`src/rtl/cache_bus_arbiter.sv`:
```
// Two-requester (icache/dcache) arbiter onto a single downstream bus.
// Round-robin grant in IDLE, then one transaction owns the bus until it returns to IDLE.
module cache_bus_arbiter #(
  parameter int DATA_WIDTH = 32,
  parameter int LEN_WIDTH  = 4
) (
  input  logic                       clk,
  input  logic                       rst_n,
  input  logic [1:0]                 req_valid_i,
  output logic [1:0]                 req_ready_o,
  input  logic [1:0][31:0]           req_addr_i,
  input  logic [1:0]                 req_write_i,
  input  logic [1:0][LEN_WIDTH-1:0]  req_len_i,
  input  logic [1:0][DATA_WIDTH-1:0] wdata_i,
  input  logic [1:0]                 wvalid_i,
  input  logic [1:0]                 wlast_i,
  output logic [1:0]                 wready_o,
  output logic [DATA_WIDTH-1:0]      rdata_o,
  output logic [1:0]                 rvalid_o,
  output logic                       rlast_o,
  input  logic [1:0]                 rready_i,
  output logic [1:0]                 wdone_o,
  output logic                       bus_req_valid_o,
  input  logic                       bus_req_ready_i,
  output logic [31:0]                bus_addr_o,
  output logic                       bus_write_o,
  output logic [LEN_WIDTH-1:0]       bus_len_o,
  output logic [DATA_WIDTH-1:0]      bus_wdata_o,
  output logic                       bus_wvalid_o,
  output logic                       bus_wlast_o,
  input  logic                       bus_wready_i,
  input  logic [DATA_WIDTH-1:0]      bus_rdata_i,
  input  logic                       bus_rvalid_i,
  input  logic                       bus_rlast_i,
  output logic                       bus_rready_o,
  input  logic                       bus_bvalid_i
);

  typedef enum logic [2:0] {
    ST_IDLE  = 3'd0,
    ST_ADDR  = 3'd1,
    ST_WDATA = 3'd2,
    ST_WRESP = 3'd3,
    ST_RDATA = 3'd4
  } state_t;

  state_t      r_state;
  state_t      w_next_state;
  logic        r_grant;
  logic        r_last_grant;
  logic [1:0]  r_wdone;
  logic [1:0]  w_wdone_next;
  logic        w_pick;
  logic [1:0]  w_grant_oh;

  // Contention goes to whoever was not served last; a lone requester always wins.
  function automatic logic rr_pick(input logic [1:0] valid, input logic last);
    logic pick;
    if (valid == 2'b11) begin
      pick = ~last;
    end else if (valid[1]) begin
      pick = 1'b1;
    end else begin
      pick = 1'b0;
    end
    return pick;
  endfunction

  assign w_pick     = rr_pick(req_valid_i, r_last_grant);
  assign w_grant_oh = r_grant ? 2'b10 : 2'b01;
  assign wdone_o    = r_wdone;

  // State, grant and completion-pulse registers.
  always_ff @(posedge clk) begin
    if (!rst_n) begin
      r_state      <= ST_IDLE;
      r_grant      <= 1'b0;
      r_last_grant <= 1'b1;
      r_wdone      <= 2'b00;
    end else begin
      r_state <= w_next_state;
      r_wdone <= w_wdone_next;
      if ((r_state == ST_IDLE) && (req_valid_i != 2'b00)) begin
        r_grant      <= w_pick;
        r_last_grant <= w_pick;
      end
    end
  end

  // Next state and channel steering; only the owning channel state drives its valids.
  always_comb begin
    w_next_state    = r_state;
    w_wdone_next    = 2'b00;
    req_ready_o     = 2'b00;
    wready_o        = 2'b00;
    rdata_o         = '0;
    rvalid_o        = 2'b00;
    rlast_o         = 1'b0;
    bus_req_valid_o = 1'b0;
    bus_addr_o      = 32'h0000_0000;
    bus_write_o     = 1'b0;
    bus_len_o       = '0;
    bus_wdata_o     = '0;
    bus_wvalid_o    = 1'b0;
    bus_wlast_o     = 1'b0;
    bus_rready_o    = 1'b0;
    case (r_state)
      ST_IDLE: begin
        if (req_valid_i != 2'b00) begin
          w_next_state = ST_ADDR;
        end else begin
          w_next_state = ST_IDLE;
        end
      end
      ST_ADDR: begin
        bus_req_valid_o = 1'b1;
        bus_addr_o      = req_addr_i[r_grant];
        bus_write_o     = req_write_i[r_grant];
        bus_len_o       = req_len_i[r_grant];
        req_ready_o     = bus_req_ready_i ? w_grant_oh : 2'b00;
        if (bus_req_ready_i) begin
          w_next_state = req_write_i[r_grant] ? ST_WDATA : ST_RDATA;
        end else begin
          w_next_state = ST_ADDR;
        end
      end
      ST_WDATA: begin
        bus_wdata_o  = wdata_i[r_grant];
        bus_wvalid_o = wvalid_i[r_grant];
        bus_wlast_o  = wlast_i[r_grant];
        wready_o     = bus_wready_i ? w_grant_oh : 2'b00;
        if (wvalid_i[r_grant] && bus_wready_i && wlast_i[r_grant]) begin
          w_next_state = ST_WRESP;
        end else begin
          w_next_state = ST_WDATA;
        end
      end
      ST_WRESP: begin
        if (bus_bvalid_i) begin
          w_wdone_next = w_grant_oh;
          w_next_state = ST_IDLE;
        end else begin
          w_next_state = ST_WRESP;
        end
      end
      ST_RDATA: begin
        rdata_o      = bus_rdata_i;
        rvalid_o     = bus_rvalid_i ? w_grant_oh : 2'b00;
        rlast_o      = bus_rlast_i;
        bus_rready_o = rready_i[r_grant];
        if (bus_rvalid_i && rready_i[r_grant] && bus_rlast_i) begin
          w_next_state = ST_IDLE;
        end else begin
          w_next_state = ST_RDATA;
        end
      end
      default: begin
        w_next_state = ST_IDLE;
      end
    endcase
  end

endmodule

```
`config.mk`:
```
export PLATFORM = asap7
export DESIGN_NAME = cache_bus_arbiter
export DESIGN_NICKNAME = d
export VERILOG_FILES = /design/src/rtl/cache_bus_arbiter.sv
export SDC_FILE = /design/constraint.sdc
export NUM_CORES = 1
export LEC_CHECK = 0
export BUFFER_PORTS_ARGS = -buffer_cell BUFx4_ASAP7_75t_R
export CORE_ASPECT_RATIO = 1.4
export CORE_MARGIN = 1.2
export CORE_UTILIZATION = 32
export CORNER = WC
export CTS_CLUSTER_SIZE = 20
export DETAILED_ROUTE_END_ITERATION = 10
export PLACE_DENSITY = 0.74
export SKIP_CTS_REPAIR_TIMING = 1
export SLEW_MARGIN = 20
export SYNTH_ARGS = -nofsm -noshare
export SYNTH_HDL_FRONTEND = slang
export SYNTH_SLANG_ARGS = --single-unit
export TNS_END_PERCENT = 20
```
`constraint.sdc`:
```
# times in ps, capacitances in fF
create_clock -name clk -period 675 [get_ports clk]
set_input_delay 0 -clock clk [delete_from_list [all_inputs] [get_ports clk]]
set_output_delay 0 -clock clk [all_outputs]
set_load 5 [all_outputs]
```
==> results of run 1 <==
-- synth_stat cells, drive strengths merged --
cell      n
AO21     73
OR2       1
OA211     3
OA21      5
AOI21     3
AND5      2
OR3       2
AND3     10
NAND2     1
DFFHQN    7
BUF      28
AND4      1
AND2    178
AOI211    1
INV      10
OR4       1
NOR2      5
-- per-layer routing --
layer	vias to the layer above	routed length, um	track usage
M7	-	0	0
M6	0	0	0
M5	0	181	0.07170
M4	182	245	0.07595
M3	385	559	0.1801
M2	1843	423	0.1812
M1	1627	-	-
-- registers in the layout (all words and copies together), names as in the netlist --
signal / cells
r_grant: 1
wdone_o: 2
r_last_grant: 1
r_state: 3
-- how the worst min path moves through the flow --
stage / startpoint / end / cells after the start
6_report: rst_n / r_grant$_SDFFE_PN0P_ / 3
2_1_floorplan: rst_n / r_grant$_SDFFE_PN0P_ / 1
3_5_place_dp: rst_n / r_grant$_SDFFE_PN0P_ / 2
5_1_grt: rst_n / r_grant$_SDFFE_PN0P_ / 3
3_3_place_gp: rst_n / r_grant$_SDFFE_PN0P_ / 2
4_1_cts: rst_n / r_grant$_SDFFE_PN0P_ / 2
-- stage by stage --
stage / hold WS [ps] / util / worst slack (ps) / total power, mW / cell area (sq um)
after CTS: -21.44 / 0.6276 / 140.6 / 0.1208 / 64.02
after floorplan: 4.971 / - / 370.9 / 0.07350 / 33.68
after global routing: 6.142 / 0.6291 / 123.4 / 0.1245 / 64.17
final: 5.634 / 0.6291 / 141.3 / 0.1201 / 64.17
after global placement: 52.43 / 0.6239 / 216.2 / 0.1091 / 63.64
after detailed placement: 51.24 / 0.6239 / 211.6 / 0.1098 / 63.64
-- critical path: stages, from the launching register on --
cell	delay, ps
DFFHQNx1	72
BUFx2	65
AND3x2	156
BUFx2	90
AND2x2	37
BUFx4	41
-- power by group --
part	internal (mW)	switching [mW]	total (mW)
registers	0.0109	0.000947	0.0118
logic	0.0564	0.0395	0.0971
clock network	0.00732	0.00376	0.0111
-- final cells by class --
cell class / count / area, sq um / area share
inverter: 10 / 0.5249 / 0.008180
timing repair buffer: 305 / 31.01 / 0.4833
multi-input combinational: 286 / 27.61 / 0.4304
tap: 88 / 2.566 / 0.03999
clock buffer: 4 / 0.3791 / 0.005908
sequential: 7 / 2.070 / 0.03227
-- logic make-up (layout without fill, tap and decap cells) --
group,after synthesis,in the layout,synth area share
AND/OR/NAND/NOR,201,201,0.5892
flip-flops,7,7,0.06061
AO/OA/AOI/OAI,85,85,0.2307
buffers and inverters,38,319,0.1195
==> results_dict.tcl, run 1 <==
set metrics [dict create \
    grt_pass1_vias 4027 \
    cp-end-kind "output port" \
    status "finished clean" \
    fmax_ghz 1.874 \
    portBuffers 298 \
    die_area_sq_um 160.9 \
    ff2ff_setup_slack_ps 257 \
    cts-root-buf "BUFx4" \
    ir_worst_vdd_v 0.0005278 \
    fin_skew_ps 1.660 \
    groute.usage.overall 0.1024 \
    grt_overflow 0 \
    cts.sinks 7 \
    crit_type "reg2out" \
    syn-num-nets 516 \
    final_common_cell "BUFx4" \
    core_area_sq_um 102.0 \
    layout_common_cells "BUFx4, AND2x2, AO21x1, AND2x4, AND3x1" \
    drive_gt1_frac 0.8268 \
    grt_pass1_wl_um 2102 \
    fill_cells 627 \
    p_leak_nw 1249 \
    synth_warnings 1 \
    crit_fanout 32 \
    die_y_um 14.54 \
    critPathLaunchType "flop" \
    numCtsBuffers 3 \
    wl_per_cell_um 2.014 \
    rows 44 \
    final_nets 798 \
    drv_cap 0 \
    grt_start_max_net_pins 79 \
    worst_pin_slew_ps 244.5 \
    netlist_area_sq_um 33.68 \
    stdcell_count 700 \
    period_needed_ps 533.7 \
    cp-startpoint "r_state[2]$_SDFF_PN0_" \
    r2r_cells 4 \
    powerDensity_nw_per_um2 1871 \
    synth_top_area_cell "AND2x2" \
    synth_top_area_frac 0.3844 \
    seq_area_frac_synth 0.06061 \
    areaGrowthSynthToFinish_pct 90.52 \
    drtIter0Drc 69 \
    start_util 0.3302 \
    tns_ps 0 \
    via_per_inst 5.767 \
    slew-limit-headroom 0.2360 \
    remaining_drc_errors 0 \
    ant_nets 0 \
    cts_tree "done" \
    critPathRequiredTime_ps 675 \
    wl_um 1410 \
    num_antenna_cells 0 \
    hold_viol 0 \
    boundaryPins 299 \
    r2r_end "r_state[1]$_SDFF_PN0_" \
    die_width_um 11.07 \
    htree_levels 1 \
    num_vias 4037 \
    min_period_over_period 0.7906 \
    setup_viol 0 \
    clk_latency_ps 66 \
    cts_buffer_depth 2 \
    worstSetupEndpoint "bus_wdata_o[0]" \
    rsz0062_at_grt "false" \
    synth_area_leaders "AND2x2, AO21x1, AND2x4, DFFHQNx1, BUFx12f" \
    gp_congestion 0.6300 \
    drtPass1Iterations 2 \
    synthCells 331 \
    min_path_type "in2reg" \
    syn_area_per_cell_sq_um 0.1018 \
    cp.arrival_ps 534 \
    maxSlewViolCount 0 \
    r2r-start "r_state[2]$_SDFF_PN0_" \
    clkTransAtPathRegs_ps 19 \
    ys_ff_latch 7 \
    dpl.cell_count 694 \
    synth_cell_type_count 28 \
    dp.final_hpwl_um 1236 \
]
Power figures use the tool's default switching activity.
==> inputs of run 2 (changes only) <==
ABC_AREA = 1   (was not set)
PLACE_DENSITY = 0.75   (was 0.74)
clock period = 530 ps   (was 675 ps; I/O delays follow)
==> run 2 against run 1 <==
Net effect:
- the flow now finishes with violations (hold timing)
- hold slack worse by 7.4 ps
- first-iteration DRC count up 38%
- synthesized cell count up 0.91%
- critical path type unchanged
- highest routed layer unchanged
==> results_dict.tcl, run 2 <==
set metrics [dict create \
    setup_viol 0 \
    stdcell_count 705 \
    dp.final_hpwl_um 1255 \
    ir_worst_vdd_v 0.001226 \
    syn-num-nets 519 \
    p_leak_nw 1207 \
    synth-simple-area-share 0.5906 \
    min_period_over_period 0.9179 \
    period_needed_ps 486.5 \
    via_per_inst 5.613 \
    dpl.cell_count 694 \
    crit_type "reg2out" \
    num_antenna_cells 0 \
    synth_cell_type_count 24 \
    cts-root-buf "BUFx4" \
    boundaryPins 299 \
    synthCells 334 \
    hold_depth 4 \
    hold_viol 1 \
    powerDensity_nw_per_um2 2454 \
    clkTransAtPathRegs_ps 19 \
    synthAdderAreaFrac 0 \
    grt_pass1_vias 3924 \
    status "complete, but fails checks" \
    p_sw_uw 59.06 \
    wl_um 1406 \
    grt_pass1_wl_um 2115 \
    worst_pin_slew_ps 209.7 \
    cp-startpoint "r_grant$_SDFFE_PN0P_" \
    drv_cap 0 \
    ys_ff_latch 7 \
    synth_top_area_frac 0.4227 \
    remaining_drc_errors 0 \
    failed_checks "hold timing" \
    largest_reg_flops 3 \
    drive_gt1_frac 0.8045 \
    fin_skew_ps 1.477 \
    gp_congestion 0.5822 \
    slew-limit-headroom 0.3446 \
    p_int_uw 96.11 \
    holdPathEnd "r_grant$_SDFFE_PN0P_" \
    start_util 0.3343 \
    regMostFlops "r_state" \
    ys.flop_type "DFFHQNx1" \
    synth_area_leaders "AND2x2, AO21x1, DFFHQNx1, AND2x4, BUFx12f" \
    drtPass1Iterations 2 \
    cts_tree "done" \
    cts_buffer_depth 2 \
    synth_comb_area_leader "simple AND/OR/NAND/NOR gates" \
    synth_compound_area_frac 0.2251 \
    rows 43 \
    grt_overflow 0 \
    synth_warnings 1 \
    numCtsBuffers 3 \
    r2r-start "r_grant$_SDFFE_PN0P_" \
    fmax_ghz 2.056 \
    slowest_stage "DFFHQNx3" \
    drtIter0Drc 95 \
    seq_area_frac_synth 0.06203 \
    cts.sinks 7 \
    netlist_area_sq_um 32.91 \
    r2r_cells 5 \
    pwr-share-clk 0.089 \
    ant_nets 0 \
    crit_fanout 75 \
    die_area_sq_um 157.9 \
    layout_common_cells "BUFx4, AND2x2, AO21x1, AND2x4, INVx1" \
    tns_ps 0 \
    groute.usage.overall 0.1040 \
    num_vias 3957 \
    ff2ff_setup_slack_ps 113 \
    maxSlewViolCount 0 \
    utilization 0.6475 \
    synth_top_area_cell "AND2x2" \
    combPwrFrac 0.806 \
    portBuffers 298 \
    die_y_um 14.40 \
    fill_cells 574 \
    max_stage_delay_ps 157 \
    synth_common_cells "AND2x2, AO21x1, AND2x4, BUFx2, INVx1" \
    critPathRequiredTime_ps 530 \
    seqPwrFrac 0.106 \
    cp_cell_sequence "INVx4 > AO21x1 > AND2x2 > BUFx4" \
    synthXorXnorAreaFrac 0 \
    wl_per_cell_um 1.994 \
    synth_most_common_cell "AND2x2" \
    min_from "req_valid_i[0]" \
    min_path_type "in2reg" \
    syn_area_per_cell_sq_um 0.09852 \
    r2r_end "r_state[2]$_SDFF_PN0_" \
    grt_start_max_net_pins 76 \
    clk_latency_ps 65 \
    final_common_cell "BUFx4" \
    final_nets 805 \
    core_area_sq_um 98.43 \
    critPathLaunchType "flop" \
    rsz0062_at_grt "false" \
    die_width_um 10.97 \
    whs_ps -1.760 \
    areaGrowthSynthToFinish_pct 93.66 \
    synthArstFlopShare 0 \
    cp.arrival_ps 486 \
    cp-end-kind "output port" \
    p_sw_frac 0.3777 \
    htree_levels 1 \
]
[run 2: changes by cell type after synthesis, moves of 4 or more]
cell     previous run  this run
INVx1               6        10
AO21x1             73        69
AND2x2            148       159
OAI21x1             0         4
AND2x4             30        12
NAND2x1             0         8
[run 2: power by group through the flow]
stage	sequential, mW	combinational (mW)	clock [mW]
2_1_floorplan	0.0152	0.0824	0
3_3_place_gp	0.0168	0.125	0
3_5_place_dp	0.0169	0.126	0
4_1_cts	0.0165	0.126	0.0140
5_1_grt	0.0167	0.131	0.0146
6_report	0.0165	0.126	0.0139
[run 2: final cells by class]
class	count	area (sq um)	share of cell area
clock buffers	4	0.3791	0.005948
inverters	13	0.6415	0.01007
multi-input cells	286	26.84	0.4212
flip-flops and latches	7	2.070	0.03249
well taps	86	2.508	0.03935
repair buffers	309	31.29	0.4910
[run 2: worst max path at each step]
stage,to,slack (ps),depth (start not counted)
floorplan,r_state[0]$_SDFF_PN0_,220,6
global placement,bus_len_o[2],122,4
detailed placement,bus_addr_o[1],118,4
CTS,bus_addr_o[1],45,4
global route,bus_addr_o[1],23,4
finish,bus_addr_o[1],44,4
[run 2: routing by layer]
| metal | routed length [um] | part of all wire | global-route usage |
|---|---|---|---|
| M7 | 0 | 0 | 0 |
| M6 | 0 | 0 | 0 |
| M3 | 523 | 0.37 | 0.1721 |
| M4 | 267 | 0.19 | 0.08388 |
| M2 | 484 | 0.34 | 0.2073 |
| M5 | 131 | 0.093 | 0.05466 |
[run 2: kinds of logic (layout without fill, tap and decap cells)]
family / Yosys count / after routing
flip-flops: 7 / 7
AO/OA/AOI/OAI: 81 / 81
AND/OR/NAND/NOR: 205 / 205
buffers and inverters: 41 / 326
[run 2: stage by stage]
step           hold slack, ps  total power [mW]  worst slack, ps  instance area (sq um)
3_3_place_gp            48.16            0.1423            121.8                  62.84
5_1_grt                0.2256            0.1624            23.13                  63.73
2_1_floorplan           5.312           0.09761            219.9                  32.91
6_report               -1.760            0.1564            43.51                  63.73
3_5_place_dp            48.84            0.1432            118.0                  62.84
4_1_cts                -22.96            0.1570            45.38                  63.22
[run 2: worst max-delay path, delay by kind of cell (launching register included)]
kind                   cells  cell delay (ps)
flip-flops                 1              157
buffers and inverters      2              166
AO/OA/AOI/OAI              1               54
AND/OR/NAND/NOR            1               32
==> inputs of run 3 (changes only) <==
HOLD_SLACK_MARGIN = 12.0   (was not set)
==> run 3 against run 2 <==
Net effect:
- the flow now finishes without violations
- design area is 0.69% higher
- wire length rose by 0.21%
- first-iteration DRC count is 6.3% higher
- critical path type unchanged
- critical endpoint unchanged
- critical path depth unchanged
- worst setup slack improved by 1.1 ps
- non-clock buffer count rose by 6
- combinational power is essentially flat
- clock skew about the same
- register-to-register slack lost 27 ps
- via count up 0.68%
- largest power group unchanged
==> results_dict.tcl, run 3 (same netlist as run 2, synthesis figures left out) <==
set metrics [dict create \
    cts-root-buf "BUFx4" \
    regMostFlops "r_state" \
    p_leak_nw 1214 \
    setup_ws_ps 44.57 \
    multi_input_area_sq_um 26.84 \
    cts_buffer_depth 2 \
    cp.arrival_ps 485 \
    grt_overflow 0 \
    clkTransAtPathRegs_ps 19 \
    cts.sinks 7 \
    min_path_type "in2reg" \
    core_area_sq_um 98.43 \
    final_nets 811 \
    drtIter0Drc 101 \
    status "finished clean" \
    groute.usage.overall 0.1040 \
    grt_start_max_net_pins 76 \
    crit_type "reg2out" \
    post-place-ws_ps 118.0 \
    portBuffers 298 \
    clk_latency_ps 65 \
    fin_skew_ps 1.525 \
    cts_tree "done" \
    rows 43 \
    num_vias 3984 \
    hold_depth 4 \
    dp.final_hpwl_um 1255 \
    gp_congestion 0.5822 \
    final-seq-area_sq_um 2.070 \
    slew-limit-headroom 0.3484 \
    critPathBufInv 2 \
    r2r_cells 6 \
    period_needed_ps 485.4 \
    drv_cap 0 \
    boundaryPins 299 \
    hold_viol 0 \
    critPathLaunchType "flop" \
    ant_nets 0 \
    critPathRequiredTime_ps 530 \
    remaining_drc_errors 0 \
    grt_pass1_wl_um 2115 \
    drive_gt1_frac 0.8064 \
    setup_viol 0 \
    fill_cells 572 \
    crit_family "buffers and inverters" \
    crit_fanout 75 \
    layout_common_cells "BUFx4, AND2x2, AO21x1, BUFx2, AND2x4" \
    largest_reg_flops 3 \
    ff2ff_setup_slack_ps 86 \
    min_period_over_period 0.9159 \
    num_antenna_cells 0 \
    areaGrowthSynthToFinish_pct 94.99 \
    slowest_stage "DFFHQNx3" \
    via_per_inst 5.603 \
    fmax_ghz 2.060 \
    die_width_um 10.97 \
    wl_um 1409 \
    die_y_um 14.40 \
    wl_per_cell_um 1.982 \
    htree_levels 1 \
    ir_worst_vdd_v 0.001233 \
    worst_pin_slew_ps 208.5 \
    final_common_cell "BUFx4" \
    cp.depth 4 \
    die_area_sq_um 157.9 \
    rsz0062_at_grt "false" \
    cp_cell_sequence "INVx4 > AO21x1 > AND2x2 > BUFx4" \
    maxSlewViolCount 0 \
    drtPass1Iterations 2 \
    grt_pass1_vias 3924 \
    cp-end-kind "output port" \
    numCtsBuffers 3 \
    max_stage_delay_ps 157 \
    tns_ps 0 \
    start_util 0.3343 \
    powerDensity_nw_per_um2 2447 \
]
-- run 3: changes by cell type in the layout (fill, tap and decap cells not counted), sizes merged --
cell  previous run  this run
BUF            313       319
-- run 3: per-stage QoR --
step                      cell area, sq um  power (mW)  hold WS [ps]  cells  utilization
after floorplan                      32.91     0.09761         5.312    334            -
after global routing                 64.17      0.1630         12.93    711       0.6519
final                                64.17      0.1570         10.53    711       0.6519
after CTS                            63.22      0.1570        -22.96    698       0.6423
after detailed placement             62.84      0.1432         48.84    694       0.6384
after global placement               62.84      0.1423         48.16    694       0.6384
-- run 3: worst paths after layout --
check | endpoint | start
max reg2reg | r_state[2]$_SDFF_PN0_ | r_grant$_SDFFE_PN0P_
max | bus_addr_o[1] | r_grant$_SDFFE_PN0P_
min reg2reg | r_last_grant$_SDFFE_PN1P_ | r_last_grant$_SDFFE_PN1P_
min | r_state[0]$_SDFF_PN0_ | bus_wready_i
-- run 3: area by class of cell --
cell class / count / share of cell area
flip-flops and latches: 7 / 0.03227
clock buffers: 4 / 0.005908
multi-input cells: 286 / 0.4183
repair buffers: 315 / 0.4944
inverters: 13 / 0.009998
well taps: 86 / 0.03908
-- run 3: power breakdown --
group	internal (mW)	switching [mW]
Sequential	0.0139	0.00255
Clock	0.00932	0.00455
Combinational	0.0733	0.0521
Total	0.0966	0.0592
-- run 3: worst min-delay path, delay by kind of cell --
family	cells	cell delay (ps)
buffers and inverters	1	35
and+or+nand+nor	2	44
AOI/OAI and AO/OA	1	15
-- run 3: layer usage --
metal  share of wire  global-route usage  wire length (um)  vias up
M2              0.34              0.2073               475     1849
M6                 0                   0                 0        0
M5             0.092             0.05466               130        0
M3              0.37              0.1721               527      381
M7                 0                   0                 0        -
M1                 -                   -                 -     1639
M4              0.19             0.08388               274      115
